===== src/rtl/fetch_buffer.sv =====
// Fetch-to-decode instruction buffer: a DEPTH-entry circular FIFO of {pc, instr}
// with full back-pressure, flush on redirect and a sticky overflow flag.
module fetch_buffer #(
  parameter int unsigned DEPTH   = 4,
  parameter int unsigned ADDR_W  = 8,
  parameter int unsigned INSTR_W = 32
) (
  input  logic                       clk,
  input  logic                       reset,
  input  logic                       enq_valid,
  input  logic [ADDR_W-1:0]          enq_pc,
  input  logic [INSTR_W-1:0]         enq_instr,
  output logic                       pc_write,
  input  logic                       dec_ready,
  output logic                       dec_valid,
  output logic [ADDR_W-1:0]          dec_pc,
  output logic [INSTR_W-1:0]         dec_instr,
  input  logic                       flush,
  output logic [$clog2(DEPTH):0]     count,
  output logic                       ovf_err
);

  localparam int unsigned PTR_W = $clog2(DEPTH);
  localparam int unsigned CNT_W = PTR_W + 1;
  localparam logic [CNT_W-1:0]   FULL_CNT = CNT_W'(DEPTH);
  localparam logic [INSTR_W-1:0] NOP      = INSTR_W'(32'h0000_0013);

  logic [ADDR_W-1:0]  pc_mem_q    [DEPTH];
  logic [INSTR_W-1:0] instr_mem_q [DEPTH];

  logic [PTR_W-1:0] rd_ptr_q, rd_ptr_d;
  logic [PTR_W-1:0] wr_ptr_q, wr_ptr_d;
  logic [CNT_W-1:0] count_q,  count_d;
  logic             ovf_q,    ovf_d;

  logic full, empty, enq_fire, deq_fire;

  assign full      = (count_q == FULL_CNT);
  assign empty     = (count_q == '0);
  assign pc_write  = ~full;
  assign dec_valid = ~empty;
  assign count     = count_q;
  assign ovf_err   = ovf_q;
  assign dec_pc    = empty ? '0  : pc_mem_q[rd_ptr_q];
  assign dec_instr = empty ? NOP : instr_mem_q[rd_ptr_q];

  assign enq_fire = enq_valid & pc_write  & ~flush;
  assign deq_fire = dec_valid & dec_ready & ~flush;

  always_comb begin
    rd_ptr_d = rd_ptr_q;
    wr_ptr_d = wr_ptr_q;
    count_d  = count_q;
    ovf_d    = ovf_q;
    if (flush) begin
      rd_ptr_d = '0;
      wr_ptr_d = '0;
      count_d  = '0;
    end else begin
      // Pointers wrap naturally since DEPTH is a power of two.
      if (enq_fire) wr_ptr_d = wr_ptr_q + 1'b1;
      if (deq_fire) rd_ptr_d = rd_ptr_q + 1'b1;
      if (enq_fire && !deq_fire) count_d = count_q + 1'b1;
      else if (deq_fire && !enq_fire) count_d = count_q - 1'b1;
      if (enq_valid && full) ovf_d = 1'b1;
    end
  end

  always_ff @(posedge clk) begin
    if (reset) begin
      rd_ptr_q <= '0;
      wr_ptr_q <= '0;
      count_q  <= '0;
      ovf_q    <= 1'b0;
    end else begin
      rd_ptr_q <= rd_ptr_d;
      wr_ptr_q <= wr_ptr_d;
      count_q  <= count_d;
      ovf_q    <= ovf_d;
    end
  end

  // Storage is not reset; validity is tracked by count alone.
  always_ff @(posedge clk) begin
    if (!reset && enq_fire) begin
      pc_mem_q[wr_ptr_q]    <= enq_pc;
      instr_mem_q[wr_ptr_q] <= enq_instr;
    end
  end

endmodule


===== config.mk =====
export PLATFORM = ihp-sg13g2
export DESIGN_NAME = fetch_buffer
export DESIGN_NICKNAME = d
export VERILOG_FILES = /design/src/rtl/fetch_buffer.sv
export SDC_FILE = /design/constraint.sdc
export NUM_CORES = 1
export LEC_CHECK = 0
export BUFFER_PORTS_ARGS = -buffer_cell sg13g2_buf_2
export CORE_ASPECT_RATIO = 0.6
export CORE_MARGIN = 30
export CORE_UTILIZATION = 40
export DETAILED_ROUTE_END_ITERATION = 10
export SYNTH_ARGS = -nofsm -noshare
export SYNTH_HDL_FRONTEND = slang
export SYNTH_SLANG_ARGS = --single-unit

===== constraint.sdc =====
create_clock -name clk -period 1.2 [get_ports clk]
set_input_delay 0.12 -clock clk [delete_from_list [all_inputs] [get_ports clk]]
set_output_delay 0.12 -clock clk [all_outputs]
set_load 0.005 [all_outputs]

## Word level (Yosys, flattened, before mapping)

Memory sizes are Yosys's and may differ from the RTL's. A register that Yosys moved wholly into a read port is not among the register bits.
Cells that the tools add are included.
Widths: inputs -> output; s select.

- Add/sub/neg operators: 4
- Multiply operators: 0
- Div/mod/pow operators: 0
- Magnitude comparators: 0
- Equality and inequality tests: 1
- Shifts and indexed selects: 0
- Muxes and demuxes: 10
- Bitwise gates (word level): 7
- Reduce and logical (&&, ||, !) cells: 11

Operator list:

| operator | number |
|---|---|
| $mux 32 | 1 |
| $mux 2 | 4 |
| $mux 8 | 1 |
| $mux 3 | 2 |
| $add 2x1->2 const B | 2 |
| $and 1x1->1 | 4 |
| $logic_and 1x1->1 | 4 |
| $add 3x1->3 const B | 1 |
| $eq 3x3->1 const B | 1 |
| $logic_not 1->1 | 3 |
| $logic_not 3->1 | 1 |
| $not 1->1 | 3 |
| $sub 3x1->3 const B | 1 |
| $mux 1 | 2 |
| $reduce_and 2->1 | 1 |
| $reduce_bool 2->1 | 1 |
| $reduce_or 2->1 | 1 |

- Register bits after elaboration: 8
- Bits in latches: 0
- Bits in writable memories: 160
- ROM bits: 0
- Output and inout port bits: 46
- Memories: 2

Memory list:

| memory | words | bits a word | read ports | clocked after memory_dff | write ports | line | source |
|---|---|---|---|---|---|---|---|
| instr_mem_q | 4 | 32 | 1 | 1 | 1 | 29 | `logic [INSTR_W-1:0] instr_mem_q [DEPTH];` |
| pc_mem_q | 4 | 8 | 1 | 1 | 1 | 28 | `logic [ADDR_W-1:0] pc_mem_q [DEPTH];` |

## Depth between registers and ports, before layout

Gate-level depths: netlist of run 1.

- Depth after elaboration: 8
- Gate-level depth with buffers: 8

## Worst setup path after synthesis of run 1

Ideal clock, no wire load.

- Kind: reg-to-reg
- Start: register count_q[0], in the netlist count[0]
- End: memory instr_mem_q[0][0]
- Setup time: 0.122 ns
- Arrival: 1.087 ns
- Data required time: 1.078 ns
- Slack: -0.009 ns
- Cell stages (with the launch flop): 8
- Cells stage by stage: dfrbpq_1 -> buf_8 -> nand2b_1 -> o21ai_1 -> buf_4 -> nor4_2 -> buf_8 -> mux2_1

- Word-level cells in the longest chain between the ends: 7

Ends and longest elaborated chain:

| item | line | source |
|---|---|---|
| start: declaration | 33 | `logic [CNT_W-1:0] count_q, count_d;` |
| start signal: assignment | 78 | `count_q <= count_d;` |
| $eq 3x3->1 | 38 | `assign full = (count_q == FULL_CNT);` |
| $not 1->1 | 40 | `assign pc_write = ~full;` |
| $and 1x1->1 (2 in series) | 47 | `assign enq_fire = enq_valid & pc_write & ~flush;` |
| $logic_and 1x1->1 | 85 | `if (!reset && enq_fire) begin` |
| $mux 1 | 85 |  |
| $mux 1 (not written as such) | 87 | `instr_mem_q[wr_ptr_q] <= enq_instr;` |
| end: declaration | 29 |  |

No other way between the ends.

## Final worst setup path of run 1

- Start: register count_q[2], in the netlist count[2]
- End: output dec_instr[30]

- Word-level cells in the longest chain between the ends: 2

Ends and longest elaborated chain:

| item | line | source |
|---|---|---|
| $logic_not 3->1 | 39 | `assign empty = (count_q == '0);` |
| $mux 32 | 45 | `assign dec_instr = empty ? NOP : instr_mem_q[rd_ptr_q];` |
| end: declaration | 17 | `output logic [INSTR_W-1:0] dec_instr,` |

No other way between the ends.

==> results of run 1 <==
==> final timing paths <==
check	startpoint	to	slack, ns	depth (start not counted)
setup / recovery	count[2]	dec_instr[30]	-0.17	8
hold / removal	dec_ready	count[1]	0.07	3
setup reg to reg	count[2]	instr_mem_q[0][16]	-0.16	9
hold reg to reg	instr_mem_q[0][4]	instr_mem_q[0][4]	0.31	1
==> layout make-up <==
cell class	instances	area, µm²	area share
Timing Repair Buffer	219	3270	0.166
Tie cell	170	1230	0.0627
Clock inverter	10	54.4	0.00277
Inverter	5	29.0	0.00148
Clock buffer	49	1500	0.0764
Sequential cell	170	8340	0.424
Multi-Input combinational cell	282	5250	0.267
==> logic make-up after synthesis <==
group / share of synthesized area
mux: 0.314
xor+xnor: 0.00515
compound gates: 0.00566
buf+inv: 0.0372
simple gates: 0.0461
flops: 0.591
other cells: 0.000515
==> per-layer routing <==
| metal | wire [µm] | share of wire |
|---|---|---|
| Metal2 | 14600 | 0.52 |
| Metal3 | 13100 | 0.47 |
| Metal4 | 321 | 0.011 |
| Metal5 | 0 | 0 |
==> synthesized netlist by cell type (all sizes together), types with 3 or more instances <==
master / count / area share
mux2: 160 / 0.21
a21oi: 4 / 0.0026
or2: 4 / 0.0026
nor4: 3 / 0.0039
and2: 37 / 0.024
nand2: 3 / 0.0015
xor2: 3 / 0.0031
nor2b: 4 / 0.0028
mux4: 40 / 0.11
nand3: 3 / 0.0019
nor2: 8 / 0.0041
buf: 38 / 0.035
inv: 5 / 0.0019
dfrbpq: 170 / 0.59
==> power by group through the flow <==
stage                     clock, mW  combinational [mW]  sequential, mW
after floorplan                   0               0.654            8.50
after global placement            0               0.845            8.55
after detailed placement          0               0.869            8.58
after CTS                      5.90               0.995            8.51
after global routing           6.17                1.10            8.55
final                          5.86                1.02            8.51
==> tightest hold or removal path, cell delays in order <==
cell	delay (ns)
buf_2	0.10
a221oi_1	0.13
nor3_1	0.05
==> cells in the final DEF, fill, tap and decap left out <==
master,n
mux4_1,40
buf_8,59
nand2b_1,2
or2_1,4
mux2_1,160
a21oi_2,1
xnor2_1,2
nor3_2,1
nand3b_1,1
nand2_1,2
dfrbpq_1,165
dfrbpq_2,5
or3_1,1
dlygate4sd3_1,41
buf_2,102
buf_1,26
and2_2,1
nor2_1,8
buf_4,7
nor3_1,1
inv_1,14
nor2b_2,1
buf_16,33
tiehi,170
nor4_2,2
a22oi_1,1
inv_2,1
nand2_2,1
nand3_1,3
xor2_1,3
and4_1,1
nor4_1,1
a21oi_1,3
a221oi_1,1
o21ai_1,2
and2_1,36
nor2b_1,3
==> stage by stage <==
| stage | utilization | hold slack (ns) | instance area [µm²] |
|---|---|---|---|
| after floorplan | - | 0.230 | 15300 |
| after global placement | 0.476 | 0.307 | 16600 |
| after detailed placement | 0.476 | 0.309 | 16600 |
| after CTS | 0.554 | 0.0262 | 19200 |
| after global routing | 0.566 | 0.0507 | 19700 |
| final | 0.566 | 0.0683 | 19700 |
==> state kept, by name, indices dropped and copies added, names as in the netlist, named ones only <==
signal	cells
ovf_err	1
wr_ptr_q	2
pc_mem_q	32
instr_mem_q	128
count	3
rd_ptr_q	2
==> timing repair <==
item	4_1_cts	5_1_grt
hold buffers	41	0
hold endpoints to repair	161	0
gates resized for setup	51	26
pin swaps	5	3
setup buffers	10	20
endpoints found under the setup margin	121	165
==> flow_summary.ini, run 1 <==
[outcome]
status = finished, violations left
violations = max-fanout violations, negative setup slack

[floorplan]
die_height_um = 205
die_x_um = 302
tap_cells = 0
core_um2 = 34700
num_rows = 38
dieArea_um2 = 62100
start_util = 0.405
io_pins = 91

[synth]
synth.distinct_cells = 30
synth_cells = 496
ys_seq_area_frac = 0.591
synth_warnings = 1
ys_ff_latch = 170
synth_area_um2 = 14100
ys.flop_type = dfrbpq_1
syn_area_per_cell_um2 = 28.4

[sta]
layout_min_cycle_time_ns = 1.37
timing.final.crit_share = 1.14
tightest_slew_ns = 0.219
drv_fanout = 1
setup_viol = 159
setup_tns_ns = -14.47
fin_ws_ns = -0.172
rsz0062_at_grt = yes
fmax_ghz = 0.729
report.final.slew_viol_count = 0
slew_headroom = 0.913
skew_ns = 0.0111
finalHoldViolCount = 0

[setup_path]
worstSetupPathType = reg -> out
crit_arrival_ns = 1.25
max_stage_delay_ns = 0.19
critical_path.slowest_cell = dfrbpq_2
crit_path_frequent_cell = buf_8
cp-start-kind = flip-flop
end_kind = output port
crit_family = buffers and inverters
critPathRequiredTime_ns = 1.08
crit_buf_inv = 6
worst-path-max-fanout = 6
crit_chain = buf_8, buf_8, nor3_2, inv_2, buf_8, buf_8, and2_1, buf_2

[finish]
instances_no_fill = 905
areaGrowthSynthToFinish_pct = 39.7
drive_above_1_share = 0.236
antenna_cells = 0
finalNetCount = 942
num-fill-cells = 1710

[global_routing]
grt_use_metal2 = 0.136
grt.busiest_layer = Metal2
grt_max_degree = 17
use_metal4 = 0.000625
gr-total-overflow = 0
grt_pass1_vias = 5518
grt_first_pass_wirelength_um = 41600
gr-usage-metal3 = 0.103
antenna_found_initial = 0
track_usage = 0.0591

[cts]
cts_sinks = 170
clk-insertion-delay-late_ns = 0.37
clk_path_buf_depth = 3
clk_pin_slew_ns = 0.03
cts_buffers = 49
cts_tree = done
root_buffer = buf_8
h-tree-depth = 5

[routing]
wl_per_cell_um = 31.0
via_count = 4938
first_iter_violations = 174
routed_wl_um = 28100
antenna_left = 0
drc = 0
routed_via_density = 5.46
drtPass1Iterations = 6

[min_path]
worst_hold_path_type = in -> reg

[power_and_ir_drop]
share_seq_of_total_power = 0.553
p_switching_mw = 2.40
clockPowerShare = 0.381
vdd_drop_max_uv = 8460
leakagePower_nw = 1120
swShare = 0.156
p_int_mw = 13.0
power_mw = 15.4
p_comb_frac = 0.066
p_per_area_nw_per_um2 = 783

[placed_design]
dpl.cell_count = 777
gp_congestion = 0.517
portBuffers = 90
dp_hpwl_um = 20600
pre_cts_ws_ns = -0.0596

[run]
cap_violations = 0
Note: power is estimated with default switching activity, not from simulation.
==> inputs of run 2 (changes only) <==
Settings changed: MAX_ROUTING_LAYER set to Metal4.
==> run 2 against run 1 <==
Compared with the run above:
- setup slack improved by 0.0085 ns
- cell area increased by 0.12%
- die area unchanged
- fmax increased by 0.63%
- critical endpoint is now dec_instr[20]
- the run still ends with max-fanout violations, negative setup slack unresolved
- via count decreased by 0.77%
- clock skew about the same
- clock power about the same
- clock-buffer cell count unchanged
- critical path depth unchanged
- routed wire length decreased by 0.33%
- sequential power about the same
- first-iteration DRC count increased by 31%
==> flow_summary.ini, run 2 (synthesis gave the netlist of run 1 again) <==
[sta]
setup_viol = 160
slew_headroom = 0.915
rsz0062_at_grt = yes
timing.final.crit_share = 1.14
hold_ws_ns = 0.0690
tightest_slew_ns = 0.213
fin_ws_ns = -0.163
finalHoldViolCount = 0
drv_fanout = 1
fmax_ghz = 0.734
skew_ns = 0.0106
setup_tns_ns = -10.32
report.final.slew_viol_count = 0
layout_min_cycle_time_ns = 1.36

[power_and_ir_drop]
leakagePower_nw = 1120
vdd_drop_max_uv = 11800
p_per_area_nw_per_um2 = 781

[setup_path]
regToRegEndpoint = instr_mem_q[3][16]
critPathRequiredTime_ns = 1.08
ff2ff_setup_slack_ns = -0.08
worstSetupPathType = reg -> out
cp-start-kind = flip-flop
crit_arrival_ns = 1.24
worstSetupStartpoint = count[2]
end_kind = output port
endpoint = dec_instr[20]
worst-path-max-fanout = 8
r2r_cells = 8
reg2reg_from = count[2]

[finish]
finalNetCount = 941
fin_area_um2 = 19700
antenna_cells = 0
areaGrowthSynthToFinish_pct = 39.8
regMostFlops = instr_mem_q
instances_no_fill = 904
largest_reg_flops = 128
drive_above_1_share = 0.237
num-fill-cells = 1707
layout_commonest_cell = tiehi
final_cell_mix = 170 x tiehi, 165 x dfrbpq_1, 160 x mux2_1

[placed_design]
dp_hpwl_um = 20600
placed_area_um2 = 16600
portBuffers = 90
gp_congestion = 0.639
pre_cts_ws_ns = -0.0596
dpl.cell_count = 777

[floorplan]
dieArea_um2 = 62100
io_pins = 91
die_x_um = 302
num_rows = 38
core_um2 = 34700
die_height_um = 205
start_util = 0.405
tap_cells = 0

[outcome]
violations = max-fanout violations, negative setup slack
status = finished, violations left

[routing]
routed_via_density = 5.42
metal2_length_um = 14800
via_count = 4900
drc = 0
routed_wl_um = 28000
wl_per_cell_um = 31.0
antenna_left = 0
first_iter_violations = 228
route.metal3.wl_um = 13000
dr_wl_metal4_um = 278
drtPass1Iterations = 4

[global_routing]
gr-total-overflow = 0
track_usage = 0.0815
antenna_found_initial = 0
grt_max_degree = 17
grt_pass1_vias = 5549
grt_first_pass_wirelength_um = 41700

[cts]
clk_pin_slew_ns = 0.03
cts_tree = done
clk-insertion-delay-late_ns = 0.37
cts_buffers = 49
clk_path_buf_depth = 3
root_buffer = buf_8
cts_sinks = 170
h-tree-depth = 5

[min_path]
worst_hold_path_type = in -> reg

[run]
cap_violations = 0
==> run 2: changes by cell type in the layout (fill, tap and decap cells not counted), sizes merged <==
cell / delta
buf: -1
==> run 2: how the worst min path moves through the flow <==
stage                               endpoint  slack [ns]               start  depth (start not counted)
final                               count[1]        0.07           dec_ready                          3
after global routing                count[1]        0.05           dec_ready                          3
after CTS                           count[1]        0.03           dec_ready                          3
after detailed placement  instr_mem_q[0][15]        0.31  instr_mem_q[0][15]                          1
after global placement               ovf_err        0.31               reset                          2
after floorplan                      ovf_err        0.23               reset                          2
==> run 2: final cells by class <==
class	instances	area, µm²	area share
Timing Repair Buffer	218	3290	0.167
Tie cell	170	1230	0.0626
Multi-Input combinational cell	282	5250	0.266
Inverter	5	29.0	0.00147
Sequential cell	170	8340	0.423
Clock inverter	10	54.4	0.00276
Clock buffer	49	1500	0.0764
==> run 2: critical path, stage by stage, from the launching register on <==
cell,delay [ns]
dfrbpq_2,0.19
buf_8,0.08
buf_8,0.07
nor3_2,0.10
inv_2,0.08
buf_8,0.11
buf_16,0.08
and2_1,0.07
buf_2,0.08
==> run 2: per-layer routing <==
metal | vias to the layer above | share of wire | track usage
Metal4 | 0 | 0.0099 | 0.000625
Metal1 | 2626 | - | -
Metal3 | 32 | 0.46 | 0.103
Metal2 | 2242 | 0.53 | 0.136
Metal5 | - | 0 | -
==> run 2: power by group <==
group	total (mW)	internal (mW)	switching, mW
Sequential	8.51	8.33	0.177
Clock	5.85	3.98	1.87
Combinational	1.02	0.677	0.340
Total	15.4	13.0	2.39
==> run 2: repair_timing <==
item	CTS	global route
setup endpoints to repair	121	156
resized for setup	51	25
setup buffers	10	19
endpoints found under the hold margin	161	0
pin swaps	5	4
hold buffers	41	0
==> run 2: through the flow <==
step | total power [mW] | utilization
after floorplan | 9.16 | -
after global placement | 9.40 | 0.476
after detailed placement | 9.45 | 0.476
after CTS | 15.4 | 0.554
after global routing | 15.8 | 0.567
final | 15.4 | 0.567
==> inputs of run 3 (changes only) <==
Settings changed: CTS_CLUSTER_SIZE set to 6.
Clock period 1.2 ns to 1.5 ns, I/O delays scaled along.
==> run 3 against run 2 <==
Compared with the run above:
- the flow finishes with violations (max-fanout violations)
- clock-buffer cell count stayed put
- die area stayed put
- critical path depth is 4 lower
- cell count is 4.0% lower
- clock power is 21% lower
- utilization is 3.5 points lower
- combinational power is 26% lower
- sequential share of layout area is 2.8 points higher
- routed wire length is 4.9% lower
- critical endpoint is now dec_instr[24]
- largest cell class unchanged
- highest routed layer unchanged
==> flow_summary.ini, run 3 (synthesis gave the netlist of run 1 again) <==
[outcome]
status = finished, violations left
violations = max-fanout violations

[floorplan]
core_um2 = 34700
dieArea_um2 = 62100
start_util = 0.405
tap_cells = 0
io_pins = 91
die_height_um = 205
num_rows = 38
die_x_um = 302

[min_path]
hold_depth = 3
worst_hold_path_type = in -> reg
holdPathEnd = count[1]
worstHoldStart = enq_valid

[global_routing]
antenna_found_initial = 0
grt.busiest_layer = Metal2
grt_max_degree = 17
gr-usage-metal3 = 0.102
track_usage = 0.0789
grt_use_metal2 = 0.128
use_metal4 = 0.000347
gr-total-overflow = 0
grt_first_pass_wirelength_um = 40300
grt_pass1_vias = 5502

[sta]
slew_headroom = 0.890
drv_fanout = 1
timing.final.crit_share = 0.930
rsz0062_at_grt = no
setup_viol = 0
setup_tns_ns = 0
layout_min_cycle_time_ns = 1.40
report.final.slew_viol_count = 0
tightest_slew_ns = 0.276
finalHoldViolCount = 0
skew_ns = 0.00442
fmax_ghz = 0.717
hold_ws_ns = 0.0478

[setup_path]
critPathRequiredTime_ns = 1.35
crit_arrival_ns = 1.25
r2r_cells = 6
worst-path-max-fanout = 7
cp-start-kind = flip-flop
crit_buf_inv = 2
crit_family = flip-flops
end_kind = output port
max_stage_delay_ns = 0.28
ff2ff_setup_slack_ns = 0.17
worstSetupPathType = reg -> out
reg2reg_from = count[0]
regToRegEndpoint = pc_mem_q[3][2]
critical_path.slowest_cell = dfrbpq_2
crit_chain = buf_4, mux4_1, and2_1, buf_2

[routing]
via_count = 4724
drc = 0
drtPass1Iterations = 4
first_iter_violations = 135
wl_per_cell_um = 30.7
antenna_left = 0
routed_wl_um = 26600
routed_via_density = 5.44

[cts]
clk-insertion-delay-late_ns = 0.37
cts_buffers = 49
cts_tree = done
h-tree-depth = 5
root_buffer = buf_8
cts_sinks = 170
clk_path_buf_depth = 3
clk_pin_slew_ns = 0.03

[run]
cap_violations = 0

[finish]
num-fill-cells = 1780
regMostFlops = instr_mem_q
finalNetCount = 905
drive_above_1_share = 0.211
antenna_cells = 0
areaGrowthSynthToFinish_pct = 31.2
layout_commonest_cell = tiehi
final_cell_mix = 170 x tiehi, 166 x dfrbpq_1, 160 x mux2_1
largest_reg_flops = 128
fin_util = 0.532

[power_and_ir_drop]
vdd_drop_max_uv = 9470
power_mw = 12.2
p_per_area_nw_per_um2 = 661
leakagePower_nw = 1170

[placed_design]
dp_hpwl_um = 20400
portBuffers = 90
gp_congestion = 0.643
-- run 3: worst max path at each step --
stage	endpoint	slack [ns]	from	cells after the start
after global placement	pc_mem_q[0][0]	0.17	enq_valid	7
after detailed placement	pc_mem_q[3][2]	0.14	count[0]	6
after global routing	dec_instr[29]	0.007	flip-flop	4
final	dec_instr[24]	0.10	flip-flop	4
after CTS	dec_instr[30]	0.001	count[1]	6
after floorplan	instr_mem_q[0][0]	0.29	count[0]	7
-- run 3: stage by stage --
stage	area [µm²]	setup WS, ns	std cells
finish	18500	0.105	868
floorplan	15300	0.291	665
global route	18500	0.00690	868
global placement	16200	0.172	767
detailed placement	16200	0.137	767
CTS	18500	0.00111	867
-- run 3: metal layers --
layer   vias to the layer above  wire [µm]
Metal2                     2145      13700
Metal3                       28      12800
Metal4                        0        170
Metal1                     2551          -
Metal5                        -          0
-- run 3: repair_timing --
action | 4_1_cts | 5_1_grt
resized for setup | 7 | 7
setup buffers | 0 | 1
hold buffers | 41 | 0
pin swaps | 0 | 0
endpoints found under the hold margin | 157 | 0
setup endpoints to repair | 36 | 32
-- run 3: tightest hold or removal path, delay by kind of cell --
| kind | cells | cell delay, ns |
|---|---|---|
| compound gates | 1 | 0.11 |
| buf+inv | 1 | 0.08 |
| simple gates | 1 | 0.04 |
-- run 3: layout make-up --
type / instances / area [µm²] / share of cell area
clock buffers: 49 / 1500 / 0.0814
clock inverters: 10 / 54.4 / 0.00294
inverters: 5 / 27.2 / 0.00147
multi-input cells: 282 / 5240 / 0.283
flip-flops and latches: 170 / 8340 / 0.451
tie cells: 170 / 1230 / 0.0667
repair buffers: 182 / 2100 / 0.113
-- run 3: power by group --
group          internal [mW]  switching, mW  total [mW]
logic                  0.502          0.251       0.753
clock network           3.18           1.46        4.65
registers               6.67          0.144        6.81
